**src/rtl/wb_slave_interface_pkg.sv**
```systemverilog
// Shared address map, default decode mask and FSM state type for the DSP
// Wishbone slave.
package wb_slave_interface_pkg;

    localparam logic [31:0] WB_REGS0      = 32'h0000_0000;
    localparam logic [31:0] WB_RAM0       = 32'h1000_0000;
    localparam logic [31:0] WB_RAM1       = 32'h1000_4000;
    localparam logic [31:0] DEF_ADDR_MASK = 32'hFFFF_F000;

    typedef enum logic [1:0] {
        ST_IDLE = 2'd0,
        ST_BUSY = 2'd1,
        ST_RESP = 2'd2
    } wb_state_e;

endpackage

```
**src/rtl/wb_slave_interface.sv**
```systemverilog
// Wishbone classic slave: decodes one address window, issues a single local
// request per bus cycle and terminates it with ack, err or a local timeout.
//
// state   | meaning
// IDLE    | waiting for cyc & stb
// BUSY    | local request issued, waiting for done / timeout / abort
// RESP    | one-cycle ack or err back to the master
module wb_slave_interface
    import wb_slave_interface_pkg::*;
#(
    parameter int             dw        = 32,
    parameter int             aw        = 32,
    parameter logic [aw-1:0]  BASE_ADDR = aw'(WB_RAM0),
    parameter logic [aw-1:0]  ADDR_MASK = aw'(DEF_ADDR_MASK),
    parameter int             TIMEOUT   = 16
) (
    input  logic          wb_clk,
    input  logic          wb_rst_n,
    input  logic [aw-1:0] wb_adr_i,
    input  logic [dw-1:0] wb_dat_i,
    input  logic [3:0]    wb_sel_i,
    input  logic          wb_we_i,
    input  logic          wb_cyc_i,
    input  logic          wb_stb_i,
    input  logic [2:0]    wb_cti_i,
    input  logic [1:0]    wb_bte_i,
    output logic [dw-1:0] wb_dat_o,
    output logic          wb_ack_o,
    output logic          wb_err_o,
    output logic          wb_rty_o,
    output logic          req_o,
    output logic [aw-1:0] addr_o,
    output logic          we_o,
    output logic [3:0]    sel_o,
    output logic [dw-1:0] wdata_o,
    input  logic [dw-1:0] rdata_i,
    input  logic          done_i,
    input  logic          err_i
);

    localparam logic [7:0] TO_LAST = 8'(TIMEOUT - 1);

    wb_state_e     state, state_nxt;
    logic          resp_err, resp_err_nxt;
    logic [7:0]    cnt;
    logic          accept, cnt_inc, rd_capture;
    logic          done_q, err_q;
    logic [dw-1:0] rdata_q;
    logic          addr_hit;
    logic          unused_bus_hints;

    assign unused_bus_hints = &{1'b0, wb_cti_i, wb_bte_i};

    assign addr_hit = (wb_adr_i & ADDR_MASK) == BASE_ADDR;

    always_comb begin
        state_nxt    = state;
        resp_err_nxt = resp_err;
        accept       = 1'b0;
        cnt_inc      = 1'b0;
        rd_capture   = 1'b0;
        case (state)
            ST_IDLE: begin
                if (wb_cyc_i && wb_stb_i) begin
                    if (addr_hit) begin
                        accept    = 1'b1;
                        state_nxt = ST_BUSY;
                    end else begin
                        state_nxt    = ST_RESP;
                        resp_err_nxt = 1'b1;
                    end
                end
            end
            ST_BUSY: begin
                if (!wb_cyc_i) begin
                    state_nxt = ST_IDLE;
                end else if (done_q) begin
                    state_nxt    = ST_RESP;
                    resp_err_nxt = err_q;
                    rd_capture   = !err_q && !we_o;
                end else if (cnt == TO_LAST) begin
                    state_nxt    = ST_RESP;
                    resp_err_nxt = 1'b1;
                end else begin
                    cnt_inc = 1'b1;
                end
            end
            ST_RESP: begin
                state_nxt    = ST_IDLE;
                resp_err_nxt = 1'b0;
            end
            default: begin
                state_nxt    = ST_IDLE;
                resp_err_nxt = 1'b0;
            end
        endcase
    end

    always_ff @(posedge wb_clk or negedge wb_rst_n) begin
        if (!wb_rst_n) begin
            state    <= ST_IDLE;
            resp_err <= 1'b0;
        end else begin
            state    <= state_nxt;
            resp_err <= resp_err_nxt;
        end
    end

    // Local response is registered once; only a done seen while the cycle is
    // still live in BUSY is kept, so late done pulses never leak into a new cycle.
    always_ff @(posedge wb_clk or negedge wb_rst_n) begin
        if (!wb_rst_n) begin
            done_q  <= 1'b0;
            err_q   <= 1'b0;
            rdata_q <= '0;
        end else begin
            done_q <= (state == ST_BUSY) && wb_cyc_i && !done_q && done_i;
            if ((state == ST_BUSY) && done_i) begin
                err_q   <= err_i;
                rdata_q <= rdata_i;
            end
        end
    end

    always_ff @(posedge wb_clk or negedge wb_rst_n) begin
        if (!wb_rst_n) begin
            req_o    <= 1'b0;
            addr_o   <= '0;
            we_o     <= 1'b0;
            sel_o    <= '0;
            wdata_o  <= '0;
            wb_dat_o <= '0;
            cnt      <= '0;
        end else begin
            req_o <= accept;
            if (accept) begin
                addr_o  <= wb_adr_i & ~ADDR_MASK;
                we_o    <= wb_we_i;
                sel_o   <= wb_sel_i;
                wdata_o <= wb_dat_i;
                cnt     <= '0;
            end else if (cnt_inc) begin
                cnt <= cnt + 8'd1;
            end
            if (rd_capture) begin
                wb_dat_o <= rdata_q;
            end
        end
    end

    assign wb_ack_o = (state == ST_RESP) && !resp_err;
    assign wb_err_o = (state == ST_RESP) && resp_err;
    assign wb_rty_o = 1'b0;

`ifdef SIM
    string state_name;
    always_comb state_name = state.name();
`endif

endmodule

```
**config.mk**
```make
export PLATFORM = ihp-sg13g2
export DESIGN_NAME = wb_slave_interface
export DESIGN_NICKNAME = d
export VERILOG_FILES = /design/src/rtl/wb_slave_interface_pkg.sv /design/src/rtl/wb_slave_interface.sv
export SDC_FILE = /design/constraint.sdc
export NUM_CORES = 1
export LEC_CHECK = 0
export BUFFER_PORTS_ARGS = -buffer_cell sg13g2_buf_2
export CAP_MARGIN = 20
export CORE_ASPECT_RATIO = 1.25
export CORE_UTILIZATION = 51
export CTS_BUF_LIST = sg13g2_buf_2 sg13g2_buf_4 sg13g2_buf_8
export CTS_CLUSTER_SIZE = 7
export DETAILED_ROUTE_END_ITERATION = 8
export PLACE_DENSITY = 0.84
export SYNTH_ARGS = -nofsm -noshare
export SYNTH_HDL_FRONTEND = slang
export SYNTH_SLANG_ARGS = --single-unit
```
**constraint.sdc**
```tcl
create_clock -name wb_clk -period 1.9 [get_ports wb_clk]
set_input_delay 0.095 -clock wb_clk [delete_from_list [all_inputs] [get_ports wb_clk]]
set_output_delay 0.095 -clock wb_clk [all_outputs]
set_load 0.005 [all_outputs]
```
==> impl_metrics.json <==
{
  "hold_start": "err_i",
  "final_min_period_over_clock_period_pct": 80.7,
  "drc_errors": 0,
  "core_um2": 17800,
  "fin_nets": 818,
  "synth_area_leaders": "dfrbpq_1 67%, mux2_1 22%, buf_1 2.4%",
  "ios": 217,
  "grt_antenna_before_repair": 0,
  "vias": 4056,
  "routed_wl_mm": 22.9,
  "syn-instance-count": 357,
  "tns_ns": 0,
  "startpoint": "state[0]",
  "drv_slew": 0,
  "ys_types": 26,
  "fanout_violations": 1,
  "yosys.area.top_type": "dfrbpq_1",
  "clk_pin_slew_worst_paths_ns": 0.02,
  "io_buffers": 190,
  "crit_arrival_ns": 1.70,
  "worstHoldPathType": "primary input to register",
  "postCtsSetupBuffers": 0,
  "drt_iter0_markers": 215,
  "setup_viol": 0,
  "grt_pass1_wl_mm": 33.4,
  "grt.overflow.total": 0,
  "h-tree-depth": 5,
  "finalHoldViolations": 0,
  "tap_cells": 0,
  "cts_inserted_buffers": 49,
  "initial_utilization_pct": 52.7,
  "insertion_delay_ns": 0.30,
  "cts_sinks": 127,
  "root_buffer": "buf_8",
  "dpl-instance-area_um2": 11300,
  "violations": "fanout limit",
  "synth_area_um2": 9350,
  "post_cts_resized": 0,
  "grt_max_degree": 17,
  "gp_congestion": 0.622,
  "placedCellCount": 576,
  "cts_tree": "done",
  "critical_path.max_fanout": 8,
  "cp.required_ns": 2.07,
  "vdd_ir_drop_max_mv": 5.49,
  "crit_type": "register to register",
  "yosysMostFrequentCell": "dfrbpq_1",
  "finalClockSkew_ns": 0.00549,
  "finish.instance_area_um2": 13700,
  "end_kind": "register",
  "tightestPinTransition_ns": 0.459,
  "syn_avg_cell_area_um2": 26.2,
  "p_leak_nw": 395,
  "yosysWarnings": 1,
  "grt_use_total_pct": 10.5,
  "dieArea_um2": 29100,
  "synth_seq_area_share_pct": 66.5,
  "drtPass1Iterations": 4,
  "reg2reg_slack_ns": 0.37,
  "status": "complete, but fails checks",
  "grt_pass1_vias": 4317,
  "startpoint_type": "register",
  "final_core_util_pct": 77.3,
  "fmax_mhz": 653,
  "die_h_um": 186,
  "row_count": 39,
  "worst_hold_slack_ns": 0.0100,
  "vias_per_cell": 5.75,
  "worstReg2RegStart": "state[0]",
  "ys_ff_latch": 127,
  "antenna_cells": 0,
  "synth_common_cells": "127 x dfrbpq_1, 114 x mux2_1, 31 x buf_1",
  "dpl.hpwl_mm": 15.8,
  "finalCriticalPeriod_ns": 1.53,
  "area_delta_synth_final_pct": 46.9,
  "synth_top_area_share_pct": 66.5,
  "wl_per_cell_um": 32.4,
  "antenna_left": 0,
  "drive_above_1_share_pct": 35.3,
  "die_w_um": 156,
  "synth_top_flop_cell": "dfrbpq_1",
  "instances_no_fill": 705,
  "relSlewSlack_pct": 81.7,
  "rsz0062_at_grt": "no",
  "power.density_nw_per_um2": 483,
  "cts_max_path_buffers": 3,
  "maxCapViolCount": 0
}
## cell families after synthesis
family	Yosys count	share of synthesized area [%]
AO/OA/AOI/OAI	13	1.28
buffers and inverters	43	3.59
XOR/XNOR	3	0.466
multiplexers	114	22.1
AND/OR/NAND/NOR	56	5.94
other	1	0.0776
flip-flops	127	66.5
## stage by stage
step / total power [mW] / setup WS (ns)
after floorplan: 3.68 / 0.510
after global placement: 3.79 / 0.421
after detailed placement: 3.79 / 0.383
after CTS: 6.62 / 0.374
after global routing: 6.79 / 0.292
final: 6.63 / 0.368
## area by class of cell
type	instances	area, um^2
Sequential cell	127	6220
Fill cell	614	4030
Timing Repair Buffer	316	3390
Multi-Input combinational cell	186	2790
Clock buffer	49	1160
Tie cell	21	152
Inverter	5	27.2
Clock inverter	1	5.44
## final timing paths
kind                              end  cells past startpoint
max                        wdata_o[8]                      6
min reg2reg                  resp_err                      1
max reg2reg                wdata_o[8]                      6
min                             err_q                      2
max in group asynchronous    sel_o[1]                      4
min in group asynchronous  rdata_q[8]                      2
## state kept, by name, indices dropped and copies added, names as in the netlist
| register | cells |
|---|---|
| rdata_q | 32 |
| wb_dat_o | 32 |
| wdata_o | 32 |
| addr_o | 12 |
| cnt | 8 |
| sel_o | 4 |
| state | 2 |
| done_q | 1 |
| err_q | 1 |
| req_o | 1 |
| resp_err | 1 |
| we_o | 1 |
## cells in the final DEF (no fill, tap or decap), drive strengths merged
| cell type | n |
|---|---|
| or4 | 3 |
| o21ai | 6 |
| tielo | 21 |
| nand3 | 3 |
| nand2b | 3 |
| buf | 286 |
| nand4 | 3 |
| xnor2 | 3 |
| a22oi | 1 |
| or2 | 2 |
| dfrbpq | 127 |
| or3 | 3 |
| nor3 | 8 |
| nand2 | 5 |
| a21oi | 6 |
| inv | 6 |
| and2 | 2 |
| nor4 | 11 |
| nor2 | 8 |
| mux2 | 114 |
| dlygate4sd3 | 79 |
| nand3b | 2 |
| nor2b | 3 |
## what timing repair did
| action | in CTS | in global routing |
|---|---|---|
| hold buffers | 75 | 4 |
| setup endpoints to repair | 0 | 0 |
| endpoints found under the hold margin | 75 | 4 |
## report_power, final
part           total [mW]  internal, mW  switching (mW)
Clock                2.76          1.88           0.875
Combinational       0.247         0.154          0.0923
Sequential           3.63          3.63         0.00234
## worst max-delay path, stage by stage (launching register included)
cell	delay (ns)
dfrbpq_1	0.19
or4_1	0.22
or3_1	0.17
nor4_2	0.30
buf_8	0.17
buf_2	0.15
mux2_1	0.20
## routing by layer
metal / vias to the layer above / global-route usage, % / wire length, um
Metal5: - / 0 / 0
Metal4: 0 / 0.471 / 668
Metal3: 105 / 14.1 / 8740
Metal2: 1908 / 29.1 / 13400
Metal1: 2043 / - / -
Power figures use the tool's default switching activity.
